This design was run with modified .lib files in place of the original ASAP7 PDK's. Gate delays, capacitances and power were changed (see the excerpt below), so these are not the results of the original ASAP7. The PDK's .lef, .gds and wire RC files are unchanged.

File: config.mk
export PLATFORM = asap7
export DESIGN_NAME = mem_req_ctrl
export DESIGN_NICKNAME = d
export VERILOG_FILES = /design/src/rtl/mem_req_ctrl.sv
export SDC_FILE = /design/constraint.sdc
export NUM_CORES = 1
export LEC_CHECK = 0
export BC_NLDM_LIB_FILES = /design/modified/asap7sc7p5t_AO_RVT_FF_nldm_211120.lib /design/modified/asap7sc7p5t_INVBUF_RVT_FF_nldm_220122.lib /design/modified/asap7sc7p5t_OA_RVT_FF_nldm_211120.lib /design/modified/asap7sc7p5t_SIMPLE_RVT_FF_nldm_211120.lib /design/modified/asap7sc7p5t_SEQ_RVT_FF_nldm_220123.lib
export BUFFER_PORTS_ARGS = -buffer_cell BUFx3_ASAP7_75t_R
export CAP_MARGIN = 20
export CORE_ASPECT_RATIO = 0.6
export CORE_MARGIN = 1
export CORE_UTILIZATION = 53
export CORNER = BC
export DETAILED_ROUTE_END_ITERATION = 12
export GPL_ROUTABILITY_DRIVEN = 0
export HOLD_SLACK_MARGIN = 6.0
export PLACE_DENSITY = 0.75
export SYNTH_ARGS = -nofsm -noshare
export SYNTH_HDL_FRONTEND = slang
export SYNTH_SLANG_ARGS = --single-unit
export TNS_END_PERCENT = 1
File: constraint.sdc
# times in ps, capacitances in fF
create_clock -name clk -period 170 [get_ports clk]
set_input_delay 17 -clock clk [delete_from_list [all_inputs] [get_ports clk]]
set_output_delay 17 -clock clk [all_outputs]
set_load 2 [all_outputs]
File: src/rtl/mem_req_ctrl.sv
// mem_req_ctrl: buffered command front-end for a SEL/WR_RDbar memory port,
// executing one access at a time in order, with read timeout and response.
module mem_req_ctrl #(
   parameter int ADDR_WIDTH = 8,
   parameter int DATA_WIDTH = 16,
   parameter int FIFO_DEPTH = 4,
   parameter int TIMEOUT    = 15
) (
   input  logic                  clk,
   input  logic                  RST,
   input  logic                  cmd_valid,
   output logic                  cmd_ready,
   input  logic                  cmd_wr,
   input  logic [ADDR_WIDTH-1:0] cmd_addr,
   input  logic [DATA_WIDTH-1:0] cmd_wdata,
   output logic                  rsp_valid,
   input  logic                  rsp_ready,
   output logic [DATA_WIDTH-1:0] rsp_rdata,
   output logic                  rsp_err,
   output logic                  SEL,
   output logic                  WR_RDbar,
   output logic [ADDR_WIDTH-1:0] ADDR,
   output logic [DATA_WIDTH-1:0] WDATA,
   input  logic                  READY,
   input  logic [DATA_WIDTH-1:0] RDATA
);

   localparam int PW = (FIFO_DEPTH > 1) ? $clog2(FIFO_DEPTH) : 1;
   localparam int CW = PW + 1;

   typedef struct packed {
      logic                  wr;
      logic [ADDR_WIDTH-1:0] addr;
      logic [DATA_WIDTH-1:0] wdata;
   } cmd_t;

   typedef enum logic [1:0] {
      IDLE,
      WRITE,
      RD_WAIT,
      RESP
   } state_t;

   cmd_t          fifo_mem [FIFO_DEPTH];
   logic [PW-1:0] wr_ptr;
   logic [PW-1:0] rd_ptr;
   logic [CW-1:0] count;
   logic          fifo_full;
   logic          fifo_empty;
   logic          push;
   logic          pop;
   cmd_t          head;

   state_t        state_q;
   state_t        state_d;
   logic [7:0]    tmo_q;
   logic [7:0]    tmo_d;

   logic                  sel_d;
   logic                  wr_d;
   logic                  rv_d;
   logic                  err_d;
   logic [ADDR_WIDTH-1:0] addr_d;
   logic [DATA_WIDTH-1:0] wdata_d;
   logic [DATA_WIDTH-1:0] rdata_d;

   assign fifo_full  = (count == CW'(FIFO_DEPTH));
   assign fifo_empty = (count == '0);
   assign cmd_ready  = !fifo_full;
   assign push       = cmd_valid && cmd_ready;
   assign head       = fifo_mem[rd_ptr];

   always_ff @(posedge clk) begin
      if (push) begin
         fifo_mem[wr_ptr] <= {cmd_wr, cmd_addr, cmd_wdata};
      end
   end

   always_ff @(posedge clk) begin
      if (RST) begin
         wr_ptr <= '0;
         rd_ptr <= '0;
         count  <= '0;
      end else begin
         if (push) begin
            wr_ptr <= wr_ptr + PW'(1);
         end
         if (pop) begin
            rd_ptr <= rd_ptr + PW'(1);
         end
         case ({push, pop})
            2'b10:   count <= count + CW'(1);
            2'b01:   count <= count - CW'(1);
            default: count <= count;
         endcase
      end
   end

   always_comb begin
      state_d = state_q;
      tmo_d   = tmo_q;
      pop     = 1'b0;
      sel_d   = 1'b0;
      wr_d    = 1'b0;
      rv_d    = 1'b0;
      addr_d  = ADDR;
      wdata_d = WDATA;
      rdata_d = rsp_rdata;
      err_d   = rsp_err;
      unique case (state_q)
         IDLE: begin
            if (!fifo_empty) begin
               pop     = 1'b1;
               addr_d  = head.addr;
               wdata_d = head.wdata;
               sel_d   = 1'b1;
               tmo_d   = '0;
               if (head.wr) begin
                  wr_d    = 1'b1;
                  state_d = WRITE;
               end else begin
                  state_d = RD_WAIT;
               end
            end
         end
         WRITE: begin
            state_d = IDLE;
         end
         RD_WAIT: begin
            sel_d = 1'b1;
            // READY on the first wait cycle may be left over from the last access
            if (tmo_q != '0 && READY) begin
               rdata_d = RDATA;
               err_d   = 1'b0;
               rv_d    = 1'b1;
               sel_d   = 1'b0;
               state_d = RESP;
            end else if (tmo_q == 8'(TIMEOUT - 1)) begin
               rdata_d = '0;
               err_d   = 1'b1;
               rv_d    = 1'b1;
               sel_d   = 1'b0;
               state_d = RESP;
            end else begin
               tmo_d = tmo_q + 8'd1;
            end
         end
         RESP: begin
            rv_d = 1'b1;
            if (rsp_ready) begin
               rv_d    = 1'b0;
               state_d = IDLE;
            end
         end
      endcase
   end

   always_ff @(posedge clk) begin
      if (RST) begin
         state_q   <= IDLE;
         tmo_q     <= '0;
         SEL       <= 1'b0;
         WR_RDbar  <= 1'b0;
         ADDR      <= '0;
         WDATA     <= '0;
         rsp_valid <= 1'b0;
         rsp_rdata <= '0;
         rsp_err   <= 1'b0;
      end else begin
         state_q   <= state_d;
         tmo_q     <= tmo_d;
         SEL       <= sel_d;
         WR_RDbar  <= wr_d;
         ADDR      <= addr_d;
         WDATA     <= wdata_d;
         rsp_valid <= rv_d;
         rsp_rdata <= rdata_d;
         rsp_err   <= err_d;
      end
   end

endmodule

File: asap7_excerpts/config.mk
# From asap7/config.mk (excerpt)
# The design's config.mk overrides what is set with ?=.
export DONT_USE_CELLS          = *x1p*_ASAP7* *xp*_ASAP7*
export DONT_USE_CELLS          += SDF* ICG*
export PLACE_DENSITY ?= 0.60
export MIN_ROUTING_LAYER       ?= M2
export MIN_CLK_ROUTING_LAYER   ?= M4
export MAX_ROUTING_LAYER       ?= M7
File: asap7_excerpts/tech.lef
# From asap7/lef/asap7_tech_1x_201209.lef (excerpt)
LAYER M1
  TYPE ROUTING ;
  DIRECTION VERTICAL ;
  PITCH 0.036 ;
  WIDTH 0.018 ;
END M1
LAYER M2
  TYPE ROUTING ;
  DIRECTION HORIZONTAL ;
  WIDTH 0.018 ;
  PITCH 0.045 0.036 ;
END M2
LAYER M3
  TYPE ROUTING ;
  DIRECTION VERTICAL ;
  PITCH 0.036 ;
  WIDTH 0.018 ;
END M3
LAYER M4
  TYPE ROUTING ;
  DIRECTION HORIZONTAL ;
  PITCH 0.048 ;
  WIDTH 0.024 ;
END M4
LAYER M5
  TYPE ROUTING ;
  DIRECTION VERTICAL ;
  PITCH 0.048 ;
  WIDTH 0.024 ;
END M5
LAYER M6
  TYPE ROUTING ;
  DIRECTION HORIZONTAL ;
  PITCH 0.064 ;
  WIDTH 0.032 ;
END M6
LAYER M7
  TYPE ROUTING ;
  DIRECTION VERTICAL ;
  PITCH 0.064 ;
  WIDTH 0.032 ;
  TYPE ROUTING ;
  DIRECTION VERTICAL ;
END M7
# From asap7/lef/asap7sc7p5t_28_R_1x_220121a.lef (excerpt)
SITE asap7sc7p5t
  CLASS CORE ;
  SIZE 0.054 BY 0.270 ;
END asap7sc7p5t
File: asap7_excerpts/setRC.tcl
# From asap7/setRC.tcl (excerpt)
# Resistance in kohm and capacitance in fF, per um of wire. Final timing uses extracted values instead.
set_layer_rc -layer M2 -resistance 4.62311E-02 -capacitance 1.84542E-01
set_layer_rc -layer M3 -resistance 3.63251E-02 -capacitance 1.53955E-01
set_layer_rc -layer M4 -resistance 2.03083E-02 -capacitance 1.89434E-01
set_layer_rc -layer M5 -resistance 1.93005E-02 -capacitance 1.71593E-01
set_layer_rc -layer M6 -resistance 1.18619E-02 -capacitance 1.76146E-01
set_layer_rc -layer M7 -resistance 1.25311E-02 -capacitance 1.47030E-01
set_wire_rc -signal -resistance 3.23151E-02 -capacitance 1.73323E-01
set_wire_rc -clock -resistance 5.13971E-02 -capacitance 1.44549E-01
File: asap7_excerpts/modified/cells.lib
/* modified .lib (not the original values) */
/* An excerpt, not the whole library; the values are the modified ones that the flow read. Cells:
   for some kinds of gate, the type with the most total area after synthesis (run 1). Some cells of
   the worst setup path after layout (run 1) are included. Delay tables are given for some arcs of
   that path, cut to the rows and columns near its slews and loads. Of an arc's conditions, only
   those that set its delay on the path are kept. The other tables are samples, cut to their first
   index points. Units and nominal conditions, the same in each file, are given once. Other cells,
   attributes and tables are omitted. */
/* /design/modified/asap7sc7p5t_AO_RVT_FF_nldm_211120.lib (modified) */
library (asap7sc7p5t_AO_RVT_FF_nldm_211120) {
  delay_model : table_lookup;
  capacitive_load_unit (1,ff);
  leakage_power_unit : "1pW";
  time_unit : "1ps";
  voltage_unit : "1V";
  input_threshold_pct_fall : 50;
  input_threshold_pct_rise : 50;
  nom_voltage : 0.77;
  output_threshold_pct_fall : 50;
  output_threshold_pct_rise : 50;
  slew_lower_threshold_pct_fall : 10;
  slew_lower_threshold_pct_rise : 10;
  slew_upper_threshold_pct_fall : 90;
  slew_upper_threshold_pct_rise : 90;
  lu_table_template (delay_template_7x7_x1) {
    variable_1 : input_net_transition;
    variable_2 : total_output_net_capacitance;
  }
  power_lut_template (power_template_7x7_x1) {
    variable_1 : input_transition_time;
    variable_2 : total_output_net_capacitance;
  }
  cell (AO21x1_ASAP7_75t_R) {
    area : 0.08748;
    leakage_power () {
      value : 105.799;
    }
    pin (Y) {
      direction : output;
      function : "(A1 * A2) + (B)";
      max_capacitance : 46.08;
      timing () {
        related_pin : "B";
        timing_sense : positive_unate;
        timing_type : combinational;
        when : "(!A1 * A2)";
        cell_fall (delay_template_7x7_x1) {
          index_1 ("5, 10");
          index_2 ("0.72, 1.44, 2.88");
          values ( \
            "15.7352, 18.0273, 22.0094", \
            "16.9057, 19.1997, 23.1699" \
          );
        }
      }
      internal_power () {
        related_pin : "B";
        when : "(!A1 * !A2)";
        rise_power (power_template_7x7_x1) {
          index_1 ("5, 10, 20");
          index_2 ("0.72, 1.44");
          values ( \
            "0.0859485, 0.0899919", \
            "0.0818216, 0.0851488", \
            "0.0794052, 0.0824212" \
          );
        }
      }
    }
    pin (A1) {
      direction : input;
      capacitance : 0.502206;
    }
    pin (A2) {
      direction : input;
      capacitance : 0.51368;
    }
    pin (B) {
      direction : input;
      capacitance : 0.513915;
    }
  }
}
/* /design/modified/asap7sc7p5t_INVBUF_RVT_FF_nldm_220122.lib (modified) */
library (asap7sc7p5t_INVBUF_RVT_FF_nldm_211120) {
  lu_table_template (delay_template_7x7_x1) {
    variable_1 : input_net_transition;
    variable_2 : total_output_net_capacitance;
  }
  cell (BUFx2_ASAP7_75t_R) {
    area : 0.0729;
    leakage_power () {
      value : 112.202;
    }
    pin (Y) {
      direction : output;
      function : "A";
      max_capacitance : 92.16;
    }
    pin (A) {
      direction : input;
      capacitance : 0.507797;
    }
  }
  cell (BUFx3_ASAP7_75t_R) {
    area : 0.08748;
    pin (Y) {
      direction : output;
      function : "A";
      max_capacitance : 92.16;
      timing () {
        related_pin : "A";
        timing_sense : positive_unate;
        timing_type : combinational;
        cell_rise (delay_template_7x7_x1) {
          index_1 ("5, 10, 20");
          index_2 ("2.88, 5.76, 11.52");
          values ( \
            "15.394, 18.7555, 24.9205", \
            "17.142, 20.4907, 26.6469", \
            "20.2942, 23.6575, 29.7639" \
          );
        }
      }
    }
    pin (A) {
      direction : input;
      capacitance : 0.610291;
    }
  }
  cell (INVx1_ASAP7_75t_R) {
    area : 0.04374;
    leakage_power () {
      value : 33.9208;
    }
    pin (Y) {
      direction : output;
      function : "!A";
      max_capacitance : 46.08;
      timing () {
        related_pin : "A";
        timing_sense : negative_unate;
        timing_type : combinational;
        cell_rise (delay_template_7x7_x1) {
          index_1 ("5, 10, 20");
          index_2 ("0.72, 1.44");
          values ( \
            "3.75808, 5.18704", \
            "4.82754, 6.40386", \
            "6.34103, 8.43486" \
          );
        }
      }
    }
    pin (A) {
      direction : input;
      capacitance : 0.519624;
    }
  }
}
/* /design/modified/asap7sc7p5t_OA_RVT_FF_nldm_211120.lib (modified) */
library (asap7sc7p5t_OA_RVT_FF_nldm_211120) {
  lu_table_template (delay_template_7x7_x1) {
    variable_1 : input_net_transition;
    variable_2 : total_output_net_capacitance;
  }
  power_lut_template (power_template_7x7_x1) {
    variable_1 : input_transition_time;
    variable_2 : total_output_net_capacitance;
  }
  cell (OA211x2_ASAP7_75t_R) {
    area : 0.11664;
    leakage_power () {
      value : 186.779;
    }
    pin (Y) {
      direction : output;
      function : "(A1 * B * C) + (A2 * B * C)";
      max_capacitance : 92.16;
      internal_power () {
        related_pin : "C";
        when : "(!A1 * A2 * B)";
        rise_power (power_template_7x7_x1) {
          index_1 ("5, 10");
          index_2 ("1.44, 2.88, 5.76");
          values ( \
            "0.14996, 0.15388, 0.159914", \
            "0.148569, 0.152357, 0.158443" \
          );
        }
      }
    }
    pin (A1) {
      direction : input;
      capacitance : 0.524931;
    }
    pin (A2) {
      direction : input;
      capacitance : 0.553306;
    }
    pin (B) {
      direction : input;
      capacitance : 0.423906;
    }
    pin (C) {
      direction : input;
      capacitance : 0.433843;
    }
  }
  cell (OA21x2_ASAP7_75t_R) {
    area : 0.10206;
    pin (Y) {
      direction : output;
      function : "(A1 * B) + (A2 * B)";
      max_capacitance : 92.16;
      timing () {
        related_pin : "A2";
        timing_sense : positive_unate;
        timing_type : combinational;
        cell_fall (delay_template_7x7_x1) {
          index_1 ("5, 10");
          index_2 ("5.76, 11.52");
          values ( \
            "17.3896, 22.7478", \
            "18.3829, 23.7437" \
          );
        }
      }
    }
    pin (A1) {
      direction : input;
      capacitance : 0.599806;
    }
    pin (A2) {
      direction : input;
      capacitance : 0.629035;
    }
    pin (B) {
      direction : input;
      capacitance : 0.617231;
    }
  }
}
/* /design/modified/asap7sc7p5t_SIMPLE_RVT_FF_nldm_211120.lib (modified) */
library (asap7sc7p5t_SIMPLE_RVT_FF_nldm_250407) {
  lu_table_template (delay_template_7x7) {
    variable_1 : input_net_transition;
    variable_2 : total_output_net_capacitance;
  }
  cell (AND4x1_ASAP7_75t_R) {
    area : 0.10206;
    cell_leakage_power : 133.868;
    leakage_power () {
      value : 133.868;
    }
    pin (Y) {
      direction : output;
      function : "(A * B * C * D)";
      max_capacitance : 46.08;
      timing () {
        related_pin : "C";
        timing_sense : positive_unate;
        timing_type : combinational;
        cell_fall (delay_template_7x7) {
          index_1 ("5, 10, 20");
          index_2 ("0.72, 1.44");
          values ( \
            "9.69923, 11.3395", \
            "11.1117, 12.7571", \
            "13.5485, 15.2158" \
          );
        }
      }
    }
    pin (A) {
      direction : input;
      capacitance : 0.69047;
    }
    pin (B) {
      direction : input;
      capacitance : 0.644552;
    }
    pin (C) {
      direction : input;
      capacitance : 0.642717;
    }
    pin (D) {
      direction : input;
      capacitance : 0.661559;
    }
  }
  cell (NAND2x1_ASAP7_75t_R) {
    area : 0.08748;
    cell_leakage_power : 148.967;
    leakage_power () {
      value : 148.967;
    }
    pin (Y) {
      direction : output;
      function : "(!A) + (!B)";
      max_capacitance : 46.08;
    }
    pin (A) {
      direction : input;
      capacitance : 1.03582;
    }
    pin (B) {
      direction : input;
      capacitance : 1.03733;
    }
  }
  cell (NAND2x2_ASAP7_75t_R) {
    area : 0.1458;
    pin (Y) {
      direction : output;
      function : "(!A) + (!B)";
      max_capacitance : 92.16;
      timing () {
        related_pin : "B";
        timing_sense : negative_unate;
        timing_type : combinational;
        cell_fall (delay_template_7x7) {
          index_1 ("10, 20, 40");
          index_2 ("1.44, 2.88");
          values ( \
            "4.30902, 5.56767", \
            "5.21143, 6.8733", \
            "6.23232, 8.45274" \
          );
        }
      }
    }
    pin (A) {
      direction : input;
      capacitance : 2.01513;
    }
    pin (B) {
      direction : input;
      capacitance : 2.13289;
    }
  }
  cell (NOR2x1_ASAP7_75t_R) {
    area : 0.08748;
    cell_leakage_power : 65.5982;
    leakage_power () {
      value : 65.5982;
    }
    pin (Y) {
      direction : output;
      function : "(!A * !B)";
      max_capacitance : 46.08;
      timing () {
        related_pin : "A";
        timing_sense : negative_unate;
        timing_type : combinational;
        cell_rise (delay_template_7x7) {
          index_1 ("5, 10");
          index_2 ("0.72, 1.44, 2.88");
          values ( \
            "5.21697, 6.66946, 9.51034", \
            "6.15405, 7.6529, 10.508" \
          );
        }
      }
    }
    pin (A) {
      direction : input;
      capacitance : 1.12212;
    }
    pin (B) {
      direction : input;
      capacitance : 1.13732;
    }
  }
  cell (OR3x1_ASAP7_75t_R) {
    area : 0.08748;
    cell_leakage_power : 119.403;
    leakage_power () {
      value : 119.403;
    }
    pin (Y) {
      direction : output;
      function : "(A) + (B) + (C)";
      max_capacitance : 46.08;
      timing () {
        related_pin : "B";
        timing_sense : positive_unate;
        timing_type : combinational;
        cell_fall (delay_template_7x7) {
          index_1 ("10, 20, 40");
          index_2 ("1.44, 2.88");
          values ( \
            "25.3442, 30.0651", \
            "27.7839, 32.5149", \
            "31.7763, 36.6623" \
          );
        }
      }
    }
    pin (A) {
      direction : input;
      capacitance : 0.555641;
    }
    pin (B) {
      direction : input;
      capacitance : 0.521209;
    }
    pin (C) {
      direction : input;
      capacitance : 0.549328;
    }
  }
  cell (XNOR2x2_ASAP7_75t_R) {
    area : 0.16038;
    cell_leakage_power : 342.69;
    leakage_power () {
      value : 342.69;
    }
    pin (Y) {
      direction : output;
      function : "(A * B) + (!A * !B)";
      max_capacitance : 92.16;
      timing () {
        related_pin : "A";
        timing_sense : non_unate;
        timing_type : combinational;
        cell_rise (delay_template_7x7) {
          index_1 ("5, 10");
          index_2 ("1.44, 2.88");
          values ( \
            "14.3074, 15.8719", \
            "15.1046, 16.6728" \
          );
        }
      }
    }
    pin (A) {
      direction : input;
      capacitance : 0.833325;
    }
    pin (B) {
      direction : input;
      capacitance : 0.781042;
    }
  }
}
/* /design/modified/asap7sc7p5t_SEQ_RVT_FF_nldm_220123.lib (modified) */
library (asap7sc7p5t_SEQ_RVT_FF_nldm_220123) {
  lu_table_template (delay_template_7x7) {
    variable_1 : input_net_transition;
    variable_2 : total_output_net_capacitance;
  }
  power_lut_template (passive_power_template_7x1) {
    variable_1 : input_transition_time;
  }
  cell (DFFHQNx1_ASAP7_75t_R) {
    area : 0.2916;
    leakage_power () {
      value : 260.708;
    }
    pin (QN) {
      direction : output;
      function : "IQN";
      max_capacitance : 46.08;
      timing () {
        related_pin : "CLK";
        timing_sense : non_unate;
        timing_type : rising_edge;
        cell_rise (delay_template_7x7) {
          index_1 ("10, 20");
          index_2 ("1.44, 2.88, 5.76");
          values ( \
            "38.6193, 44.0722, 53.2093", \
            "41.225, 46.6707, 55.7888" \
          );
        }
      }
    }
    pin (CLK) {
      direction : input;
      capacitance : 0.485469;
      internal_power () {
        when : "(!D * !QN)";
        fall_power (passive_power_template_7x1) {
          index_1 ("5, 10");
          values ( \
            "0.642345, 0.63716" \
          );
        }
      }
    }
    pin (D) {
      direction : input;
      capacitance : 0.577855;
    }
    ff (IQN,IQNN) {
      clocked_on : "CLK";
      next_state : "!D";
    }
  }
}
(results with the modified .lib)
# Yosys cells after proc, flatten, opt, wreduce, memory -nomap -nowiden
# Memory sizes are Yosys's and may differ from the RTL's. A register that Yosys moved wholly into a read port is not among the register bits.
# Cells that the tools add are included.
# Widths: inputs -> output; s select.
# totals
register_bits	61
ram_bits	100
in_bits	46
out_inout_bits	45
word_cells	75
n_memories	1
# memory_table
memory	depth	width	read_ports	rd_ports_with_merged_regs	write_ports	line	rtl
fifo_mem	4	25	1	1	1	44	cmd_t fifo_mem [FIFO_DEPTH];
# classes
addsub	5
n_eq_ne	12
muxes	29
bitwise_logic	2
n_reduce_logical	14
# op_table
op	count
$mux 16	2
$mux 8	3
$pmux 8 s2	1
$mux 2	7
$mux 1	12
$add 8x1->8 const B	1
$eq 8x4->1 const B	1
$ne 2x2->1 const B	4
$pmux 2 s4	1
$reduce_bool 8->1	1
$eq 2x2->1 const B	3
$pmux 3 s2	1
$reduce_bool 2->1	3
$add 2x1->2 const B	2
$eq 2x1->1 const B	2
$pmux 1 s2	2
$reduce_and 2->1	2
$reduce_and 4->1	1
$add 3x1->3 const B	1
$eq 3x3->1 const B	1
$logic_not 3->1	1
$ne 3x3->1 const B	1
$reduce_and 3->1	1
$reduce_or 3->1	1
other kinds (5)	7

# Depth between registers and ports, before layout
# Gate-level depths: netlist (run 1).
# logic_depth
ltp_word	5
depth_mapped	8
depth_no_buf	5

# Least setup slack after synthesis (run 1)
# Ideal clock, no wire load.
# synth_timing
path_type	reg2reg
start	register tmo_q[4]
end	register rsp_rdata[10]
setup_ps	14.9
arrival_time_ps	172.4
t_required_ps	155.1
path_slack_ps	-17.4
stages_incl_launch_ff	9
n_path_buf	3
period_less_slack_ps	187.4
cell_sequence	DFFHQNx1 > BUFx6f > AND5x2 > AO21x2 > AOI21x1 > NOR2x2 > BUFx6f > AO32x1 > BUFx3
# synth_via
elab_chain_len	4
elab_cells_between_ends	6
cone_classes	eq/ne: 1; mux: 1; reduce/logical: 4
# synth_lines
item	line	rtl
start: declaration	56	logic [7:0] tmo_q;
start signal: assignment	171	tmo_q <= tmo_d;
$reduce_bool 8->1	132	if (tmo_q != '0 && READY) begin
$logic_and 1x1->1	132	
$reduce_bool 2->1 (no line)	--	
$reduce_and 2->1 (no line)	--	
end signal: assignment	177	rsp_rdata <= rdata_d;
end: declaration	18	output logic [DATA_WIDTH-1:0] rsp_rdata,
# Parallel ways exist; a longest one is shown, timed or not.
# A chain may end at the register's enable or synchronous reset.

# Worst setup path in the final report (run 1)
# layout_timing
start	register count[1]
end	register count[1]
# layout_via
elab_chain_len	5
elab_cells_between_ends	12
cone_classes	add/sub: 2; eq/ne: 3; mux: 3; reduce/logical: 4
# layout_lines
item	line	rtl
start: declaration	47	logic [CW-1:0] count;
start signal: assignment	92	2'b10: count <= count + CW'(1);
start signal: assignment	93	2'b01: count <= count - CW'(1);
start signal: assignment	94	default: count <= count;
$logic_not 3->1 / $eq 3x3->1 (equally long branches)	68, 67	
$mux 1 / $logic_not 1->1 (equally long branches)	112, 69	
$mux 1 / $logic_and 1x1->1 (equally long branches)	110, 70	
$eq 2x1->1 / $eq 2x2->1 (equally long branches)	91	case ({push, pop})
$pmux 3 s2 / $reduce_bool 2->1 (equally long branches)	--	
# Parallel ways exist; a longest one is shown, timed or not.

# Cells and area after synthesis (run 1), for the excerpt's cell types
# synth_cell_usage
lib_cell	count	total_area_um2
DFFHQNx1	163	47.531
AO21x1	109	9.535
OA211x2	77	8.981
NOR2x1	81	7.086
NAND2x1	65	5.686
INVx1	114	4.986
BUFx2	58	4.228
OR3x1	34	2.974
AND4x1	26	2.654
BUFx3	12	1.050
OA21x2	8	0.816
XNOR2x2	3	0.481
types not in the excerpt (19)	60	7.100
total	810	103.110

# Worst setup path after layout (run 1), arc by arc
# Loads are pin plus wire capacitance. Wire resistance can move a delay away from a plain table lookup.
# layout_path_start
path_type	reg2reg
launch_clock_arrival_ps	69.5
# layout_arcs
lib_cell	pins	edges	input_wire_delay_ps	input_transition_ps	load_fF	arc_delay_ps	out_arrival_ps
DFFHQNx1	CLK to QN	rise to rise	0.0	15.1	1.51	40.2	109.7
BUFx3	A to Y	rise to rise	0.1	17.8	3.03	19.7	129.5
NAND2x2	B to Y	rise to fall	0.2	11.2	1.33	4.3	134.0
BUFx3	A to Y	fall to fall	0.0	6.2	2.79	16.3	150.3
OA21x2	A2 to Y	fall to fall	0.1	9.4	6.74	18.9	169.4
BUFx6f	A to Y	fall to fall	0.2	16.3	15.54	21.8	191.4
OR3x1	B to Y	fall to fall	6.9	30.2	1.81	31.0	229.3
AND4x1	C to Y	fall to fall	0.1	16.2	0.65	12.4	241.8
AO21x1	B to Y	fall to fall	0.1	5.7	0.70	15.8	257.7
# layout_capture
arrival_time_ps	257.8
t_required_ps	239.3
path_slack_ps	-18.5

(results with the modified .lib)
==> results.cfg, run 1 <==
[status]
status = finished with violations
violations = setup timing

[yosys]
synthDominantCellAreaShare_pct = 46.10
synthTopCellsByArea = DFFHQNx1 (46%), AO21x1 (9.2%), OA211x2 (8.7%)
syn_area_um2 = 103.1
syn-num-nets = 856
synthesis.instances = 810
synth.yosys.seq_area_share_pct = 46.10
netlist_top_cells_count = DFFHQNx1 (163), INVx1 (114), AO21x1 (109), NOR2x1 (81), OA211x2 (77)
syn_area_per_cell_um2 = 0.1273
synth-main-ff-cell = DFFHQNx1
yosys.area.top_type = DFFHQNx1
synth_most_common_cell = DFFHQNx1
ys_types = 31
synth-seq-cells = 163
async_reset_ff_share_pct = 0
ys_warn_count = 1

[global_routing]
grt_overflow = 0
grt_pass1_wl_mm = 3.577
grt_pass1_vias = 7746
grt_max_degree = 31
grt_util_all_layers_pct = 10.63

[setup_path]
crit_path_max_incr_delay_ps = 40
crit_slowest_cell = DFFHQNx1
crit_chain = BUFx3 -> NAND2x2 -> BUFx3 -> OA21x2 -> BUFx6f -> OR3x1 -> AND4x1 -> AO21x1
crit_top_cell = BUFx3
path_max_fanout = 18
r2r_cells = 8
end_kind = register
startpoint_type = register
crit_type = reg -> reg
critPathArrivalTime_ps = 258
worst-endpoint-required_ps = 239

[layout]
final_area_um2 = 131.4
area_growth_pct = 27.43
drive_above_1_share_pct = 41.49
final_cells = 1153
fin_nets = 1108
fillers = 907
diodes = 0

[sta]
rsz0062_at_grt = yes
tightest_slew_ps = 88.79
fin_crit_ps = 188.5
fmax_mhz = 5306
fin_crit_sh_pct = 110.9
slew_viol_final = 0
fin_skew_ps = 5.578
final_hold_viol_count = 0
setup-tns-final_ps = -370.4
worst_slack_ps = -18.46
setup_viol = 55
slew_headroom_pct = 72.25

[floorplanning]
fp.dieH_um = 12.80
ios = 91
row_count = 39
start_util_pct = 54.62
core-area_um2 = 188.8
die-area_um2 = 256.2
die_w_um = 20.01

[clocking]
clkSinkCount = 163
cts_buffer_depth = 2
htree_levels = 4
insertion_delay_ps = 72
cts_tree = done
cts-root-buf = BUFx4
cts_buffers = 17
path_clk_slew_ps = 15

[routing]
vias = 8060
wire_per_inst_um = 1.904
routed_wl_mm = 2.195
via_per_inst = 6.990
drc = 0
first_pass_iters = 4
ant_nets = 0
drt_iter0_markers = 196

[placed_design]
io_buffers = 90
dpl_cell_area_um2 = 112.2
dpl.hpwl_mm = 1.384
place_inst = 949

[pwr]
power.total_mw = 5.679
p_leak_nw = 130.5
irDropWorstVdd_mv = 14.15
power-per-cell-area_mw_per_mm2 = 43220

[hold_path]
holdPathStages = 5
hold_path.class = in -> reg

[flow_run]
cap_violations = 0
-- cell type report --
type                       instances  area, um^2  share of cell area [%]
tap                               78       2.274                   1.731
multi-input combinational        460       45.34                   34.51
timing repair buffer             306       25.70                   19.56
inverter                         114       4.986                   3.795
sequential                       163       47.56                   36.20
clock buffer                      18       3.441                   2.619
clock inverter                    14       2.085                   1.587
-- per-stage QoR --
step | utilization (%) | setup WS (ps) | hold slack (ps)
6_report | 69.60 | -18.46 | 7.347
5_1_grt | 69.60 | -21.30 | 6.132
4_1_cts | 69.41 | -16.37 | 6.005
3_5_place_dp | 59.43 | -2.936 | 35.42
3_3_place_gp | 59.43 | -1.471 | 35.22
2_1_floorplan | - | -14.49 | 21.08
-- power breakdown --
| group | switching, mW | internal, mW | total, mW |
|---|---|---|---|
| Combinational | 1.13 | 1.05 | 2.17 |
| Sequential | 0.280 | 2.11 | 2.39 |
| Clock | 0.580 | 0.530 | 1.11 |
-- layout by cell type (no fill, tap or decap), types with 2 or more instances in the layout --
| master | synthesis | routed |
|---|---|---|
| INVx6 | 0 | 4 |
| OAI21x1 | 4 | 4 |
| AND2x4 | 0 | 2 |
| NAND2x1 | 65 | 64 |
| AO32x1 | 16 | 16 |
| XNOR2x2 | 3 | 3 |
| AOI21x1 | 3 | 3 |
| AND3x1 | 7 | 6 |
| INVx4 | 0 | 2 |
| OR5x1 | 2 | 2 |
| BUFx3 | 12 | 121 |
| NOR2x1 | 81 | 81 |
| DFFHQNx1 | 163 | 161 |
| OA211x2 | 77 | 77 |
| BUFx2 | 58 | 170 |
| BUFx6f | 2 | 12 |
| OAI22x1 | 3 | 3 |
| OR4x1 | 5 | 5 |
| OA21x2 | 8 | 8 |
| OR2x2 | 3 | 3 |
| AO21x1 | 109 | 109 |
| AND2x2 | 6 | 4 |
| INVx5 | 0 | 4 |
| CKINVDCx5p33 | 0 | 3 |
| INVx1 | 114 | 114 |
| BUFx12f | 0 | 4 |
| DFFHQNx2 | 0 | 2 |
| BUFx10 | 0 | 16 |
| OR3x1 | 34 | 33 |
| AND4x1 | 26 | 26 |
-- routing by layer --
layer	part of all wire, %	up-vias	wire length [um]	track usage, %
M1	-	3208	-	-
M2	40	4281	878	24.68
M3	48	488	1058	21.27
M4	8.6	83	189	2.863
M5	3.1	0	69	3.090
M6	0	0	0	0
M7	0	-	0	0
-- sequential cells by signal (all words and copies together), names as in the netlist, 2 cells and up, named ones only --
| name | cells |
|---|---|
| fifo_mem | 100 |
| WDATA | 16 |
| rsp_rdata | 16 |
| ADDR | 8 |
| tmo_q | 8 |
| count | 3 |
| rd_ptr | 2 |
| state_q | 2 |
| wr_ptr | 2 |
-- repair_timing --
item                                    CTS  global route
resized for setup                        11             6
endpoints found under the setup margin    4           120
setup buffers                             3             0
hold endpoints to repair                134             5
hold buffers                            167             2
pin swaps                                18            15
-- worst max-delay path: cells and delay by family, from the launching register on --
family / cells / cell delay [ps]
buf+inv: 3 / 58
simple gates: 3 / 48
flops: 1 / 40
compound gates: 2 / 35
-- worst paths after layout --
| kind | from | slack, ps | end |
|---|---|---|---|
| hold / removal | cmd_addr[2] | 7 | fifo_mem[3][18]$_DFFE_PP_ |
| hold reg to reg | rsp_err$_SDFFE_PP0P_ | 39 | rsp_err$_SDFFE_PP0P_ |
| setup reg to reg | count[1]$_SDFFE_PP0P_ | -18 | count[1]$_SDFFE_PP0P_ |
| setup / recovery | count[1]$_SDFFE_PP0P_ | -18 | count[1]$_SDFFE_PP0P_ |
-- cell families after synthesis --
family / count (synthesis) / synth area share (%)
AO/OA/AOI/OAI: 223 / 22.27
XOR/XNOR: 4 / 0.6222
buffers and inverters: 187 / 10.35
flip-flops: 163 / 46.10
AND/OR/NAND/NOR: 233 / 20.66
Power figures use the tool's default switching activity.
==> run 2, diff against run 1 <==
Settings changed: BUFFER_PORTS_ARGS -buffer_cell BUFx3_ASAP7_75t_R to default, CORE_UTILIZATION 53 to 63, DONT_BUFFER_PORTS from default to 1, PLACE_DENSITY 0.75 to 0.78, SKIP_LAST_GASP from default to 1.
Clock period 170 ps to 200 ps, I/O delays scaled along.
(results with the modified .lib)
==> results.cfg, run 2 (same netlist as run 1, synthesis figures left out) <==
[setup_path]
crit_slowest_cell = DFFHQNx1
crit_type = reg -> reg
reg2reg_from = count[1]$_SDFFE_PP0P_
crit_chain = NAND2x1 -> OA21x2 -> AND3x1 -> BUFx3 -> NOR2x1 -> AO21x1 -> BUFx2
end_kind = register
worst-endpoint-required_ps = 265
critPathArrivalTime_ps = 258
startpoint_type = register
reg2reg_to = fifo_mem[0][11]$_DFFE_PP_
reg2reg_slack_ps = 7
crit_path_max_incr_delay_ps = 48
path_max_fanout = 16
r2r_cells = 7

[global_routing]
grt_pass1_wl_mm = 3.320
grt_pass1_vias = 7052
grt_util_all_layers_pct = 11.67
gr-usage-m4_pct = 3.837
busiest_layer = M2
grt_overflow = 0
grt_max_degree = 43
grtUsagem2_pct = 26.84
use_m3_pct = 23.11

[placed_design]
io_buffers = 0
dpl.hpwl_mm = 1.268

[pwr]
cell_internal_pwr_mw = 3.114
p_seq_share_pct = 42.8
power-per-cell-area_mw_per_mm2 = 38080
power.switching_mw = 1.654
irDropWorstVdd_mv = 20.89
comb_power_share_pct = 37.8
swShare_pct = 34.68
p_leak_nw = 120.0
p_clk_share_pct = 19.4

[sta]
rsz0062_at_grt = no
tightest_slew_ps = 91.29
slew_headroom_pct = 71.47
setup-tns-final_ps = 0
setup_viol = 0
fin_crit_ps = 192.6
final_hold_viol_count = 0
fmax_mhz = 5191
fin_skew_ps = 4.322
fin_crit_sh_pct = 96.32
slew_viol_final = 0

[floorplanning]
die-area_um2 = 220.5
start_util_pct = 64.41
ios = 91
fp.dieH_um = 11.91
row_count = 36
die_w_um = 18.52
core-area_um2 = 160.1

[hold_path]
hold_path.startpoint = cmd_wdata[12]
holdPathStages = 5
hold_path.class = in -> reg
worst_hold_path.endpoint = fifo_mem[0][12]$_DFFE_PP_

[layout]
drive_above_1_share_pct = 39.27
fin_nets = 1077
largestRegisters = fifo_mem: 100 flops, WDATA: 16 flops, rsp_rdata: 16 flops
layout_commonest_cell = BUFx2
diodes = 0
layout_common_cells = BUFx2 (251), DFFHQNx1 (162), INVx1 (114)
largest_reg_flops = 100
area_growth_pct = 21.45
regMostFlops = fifo_mem
fin_util_pct = 78.22

[clocking]
insertion_delay_ps = 71
cts_buffers = 17
path_clk_slew_ps = 14
cts-root-buf = BUFx4
clkSinkCount = 163
htree_levels = 4
cts_tree = done
ctsResizeCount = 0
cts_buffer_depth = 2

[flow_run]
cap_violations = 0

[routing]
drt_iter0_markers = 222
ant_nets = 0
first_pass_iters = 4
vias = 7965
via_per_inst = 7.137
routed_wl_mm = 2.205
drc = 0
wire_per_inst_um = 1.976

[status]
status = finished, final reports clean
-- run 2: cell count changes in the layout (fill, tap and decap cells not counted), sizes merged --
cell / change
CKINVDC: -2
INV: -4
BUF: -25
-- run 2: how the worst max path moves through the flow --
stage                                from                          to  slack [ps]  depth (start not counted)
floorplan           tmo_q[4]$_SDFFE_PP0P_  rsp_rdata[10]$_SDFFE_PP0P_          13                          8
global placement    count[1]$_SDFFE_PP0P_       count[1]$_SDFFE_PP0P_          14                          6
detailed placement  count[1]$_SDFFE_PP0P_       count[1]$_SDFFE_PP0P_           8                          6
CTS                 tmo_q[7]$_SDFFE_PP0P_       tmo_q[2]$_SDFFE_PP0P_           1                          7
global route        count[1]$_SDFFE_PP0P_   fifo_mem[0][11]$_DFFE_PP_           1                          7
finish              count[1]$_SDFFE_PP0P_   fifo_mem[0][11]$_DFFE_PP_           7                          7
-- run 2: worst max-delay path, delay by kind of cell, from the launching register on --
| kind | cells | cell delay (ps) |
|---|---|---|
| AO/OA/AOI/OAI | 2 | 42 |
| flip-flops | 1 | 48 |
| AND/OR/NAND/NOR | 3 | 46 |
| buffers and inverters | 2 | 47 |
-- run 2: layout make-up --
| cell class | instances | area (um^2) |
|---|---|---|
| multi-input cells | 460 | 44.91 |
| clock inverters | 8 | 0.9331 |
| fillers | 663 | 34.86 |
| repair buffers | 275 | 20.75 |
| well taps | 72 | 2.100 |
| inverters | 114 | 4.986 |
| flip-flops and latches | 163 | 47.55 |
| clock buffers | 24 | 4.010 |
-- run 2: metal layers --
layer / up-vias / wire length, um
M1: 3147 / -
M2: 4182 / 805
M5: 0 / 63
M3: 556 / 1071
M6: 0 / 0
M4: 80 / 265
M7: - / 0
-- run 2: per-stage QoR --
step | area, um^2 | power [mW] | hold WS [ps] | cells | worst slack, ps
final | 125.2 | 4.768 | 10.83 | 1116 | 7.357
after global routing | 125.2 | 4.923 | 8.436 | 1116 | 1.421
after CTS | 119.6 | 4.695 | -47.96 | 1040 | 1.110
after detailed placement | 102.0 | 3.595 | 15.88 | 834 | 8.437
after global placement | 102.0 | 3.559 | 15.87 | 834 | 14.41
after floorplan | 103.1 | 3.414 | 24.08 | 810 | 12.62
-- run 2: power groups by stage --
stage	registers (mW)	clock network, mW	logic, mW
after floorplan	2.06	0	1.35
after global placement	2.07	0	1.49
after detailed placement	2.08	0	1.52
after CTS	2.04	0.923	1.73
after global routing	2.07	0.963	1.89
final	2.04	0.927	1.80
-- run 2: repair_timing --
item	4_1_cts	5_1_grt
hold buffers	174	74
endpoints found under the hold margin	149	43
setup endpoints to repair	0	1
setup buffers	0	3
==> run 3, diff against run 2 <==
Settings changed: ABC_AREA from default to 1.
(results with the modified .lib)
==> results.cfg, run 3 <==
[status]
status = finished with violations
violations = hold timing

[floorplanning]
ios = 91
core-area_um2 = 167.2
die_w_um = 18.81
start_util_pct = 63.88
row_count = 37
die-area_um2 = 227.4
fp.dieH_um = 12.09

[layout]
largestRegisters = fifo_mem: 100 flops, WDATA: 16 flops, rsp_rdata: 16 flops
regArea_um2 = 47.55
regMostFlops = fifo_mem
final_area_um2 = 129.5
fin_nets = 1097
drive_above_1_share_pct = 43.33
largest_reg_flops = 100
multi_input_area_um2 = 51.47
fillers = 741
layout_common_cells = BUFx2 (236), NAND2x1 (184), DFFHQNx1 (162)
diodes = 0
area_growth_pct = 21.21
layout_commonest_cell = BUFx2

[yosys]
synth-main-ff-cell = DFFHQNx1
syn_area_per_cell_um2 = 0.1301
async_reset_ff_share_pct = 0
synthTopCellsByArea = DFFHQNx1 (44%), NAND2x1 (15%), OA21x2 (14%)
ys_types = 28
synthesis.instances = 821
syn_area_um2 = 106.8
ys_warn_count = 1
yosys.area.top_type = DFFHQNx1
syn-num-nets = 867
synth-seq-cells = 163
synthDominantCellAreaShare_pct = 44.49
netlist_top_cells_count = NAND2x1 (184), DFFHQNx1 (163), OA21x2 (151), AO21x1 (103), INVx1 (74)
synth.yosys.seq_area_share_pct = 44.49
synth_most_common_cell = NAND2x1

[global_routing]
grt_max_degree = 35
grt_overflow = 0
grt_pass1_vias = 7239
grt_util_all_layers_pct = 11.22
grt_pass1_wl_mm = 3.380

[sta]
fin_crit_ps = 194.6
slew_viol_final = 0
fin_hold_ws_ps = -50.60
tightest_slew_ps = 118.9
setup-tns-final_ps = 0
fmax_mhz = 5139
slew_headroom_pct = 62.84
rsz0062_at_grt = yes
setup_viol = 0
fin_crit_sh_pct = 97.29
worst_slack_ps = 5.418
final_hold_viol_count = 4
fin_skew_ps = 5.294

[setup_path]
crit_chain = NAND2x2 -> INVx3 -> NAND2x2 -> NAND2x2 -> BUFx2 -> INVx4 -> NAND2x1 -> BUFx6f -> NAND2x1 -> OA21x2
crit_slowest_cell = DFFHQNx2
worst-endpoint-required_ps = 262
end_kind = register
critPathArrivalTime_ps = 257
startpoint = count[0]$_SDFFE_PP0P_
crit_path_max_incr_delay_ps = 50
reg2reg_from = count[0]$_SDFFE_PP0P_
startpoint_type = register
crit_top_cell = NAND2x2
crit_type = reg -> reg
path_max_fanout = 14

[pwr]
power-per-cell-area_mw_per_mm2 = 40080
irDropWorstVdd_mv = 11.58
power.total_mw = 5.189
p_leak_nw = 135.1

[hold_path]
hold_path.class = in -> reg
hold_path.startpoint = cmd_addr[5]

[routing]
via_per_inst = 6.998
wl_m2_um = 864
routed_wl_mm = 2.175
ant_nets = 0
drt_iter0_markers = 137
vias = 7964
m4WireLength_um = 249
routed-wl-m3_mm = 1.006
wire_per_inst_um = 1.911
first_pass_iters = 3
drc = 0

[placed_design]
dpl_cell_area_um2 = 107.1
io_buffers = 0
dpl.hpwl_mm = 1.297
dp_slack_ps = 23.98

[clocking]
cts-root-buf = BUFx4
htree_levels = 4
path_clk_slew_ps = 17
cts_tree = done
cts_buffer_depth = 2
insertion_delay_ps = 71
clkSinkCount = 163
cts_buffers = 17

[flow_run]
cap_violations = 0
## run 3: path summary, 6_finish.rpt
path	to	slack [ps]	cells past startpoint
max reg2reg	fifo_mem[3][15]$_DFFE_PP_	5	10
max	fifo_mem[3][15]$_DFFE_PP_	5	10
min reg2reg	register	38	2
min	fifo_mem[2][21]$_DFFE_PP_	-51	1
## run 3: logic make-up (layout without fill, tap and decap cells)
kind of cell | after synthesis | after routing | synth area share [%]
simple gates | 234 | 234 | 20.10
compound gates | 292 | 292 | 27.17
buf+inv | 126 | 369 | 7.329
flops | 163 | 163 | 44.49
xor+xnor | 6 | 6 | 0.9008
## run 3: power by group
part | leakage [nW] | internal (mW) | switching [mW]
registers | 42.4 | 1.90 | 0.303
logic | 87.5 | 0.932 | 1.14
clock network | 5.21 | 0.444 | 0.474
## run 3: metrics by stage
step / std cells / hold slack [ps] / util (%)
after floorplan: 821 / 21.68 / -
after global placement: 868 / 16.61 / 64.04
after detailed placement: 868 / 17.65 / 64.04
after CTS: 1082 / -52.61 / 74.80
after global routing: 1138 / -54.26 / 77.43
final: 1138 / -50.60 / 77.43
## run 3: timing repair
item,4_1_cts,5_1_grt
endpoints found under the hold margin,155,47
endpoints found under the setup margin,0,21
resized for setup,0,5
hold buffers,182,53
setup buffers,0,1
## run 3: area by class of cell
| type | instances | share of cell area (%) |
|---|---|---|
| clock buffer | 18 | 2.657 |
| clock inverter | 14 | 0.9909 |
| inverter | 78 | 2.714 |
| multi-input combinational | 532 | 39.75 |
| sequential | 163 | 36.72 |
| tap | 74 | 1.666 |
| timing repair buffer | 259 | 15.51 |
## run 3: routing by layer
layer  part of all wire, %  track usage, %
M3                      46           21.46
M5                     2.5           2.365
M2                      40           27.22
M6                       0               0
M7                       0               0
M4                      11           3.852
## run 3: worst max-delay path: cells and delay by family, from the launching register on
kind                   cells  cell delay, ps
AND/OR/NAND/NOR            5              48
flip-flops                 1              50
AO/OA/AOI/OAI              1              12
buffers and inverters      4              66
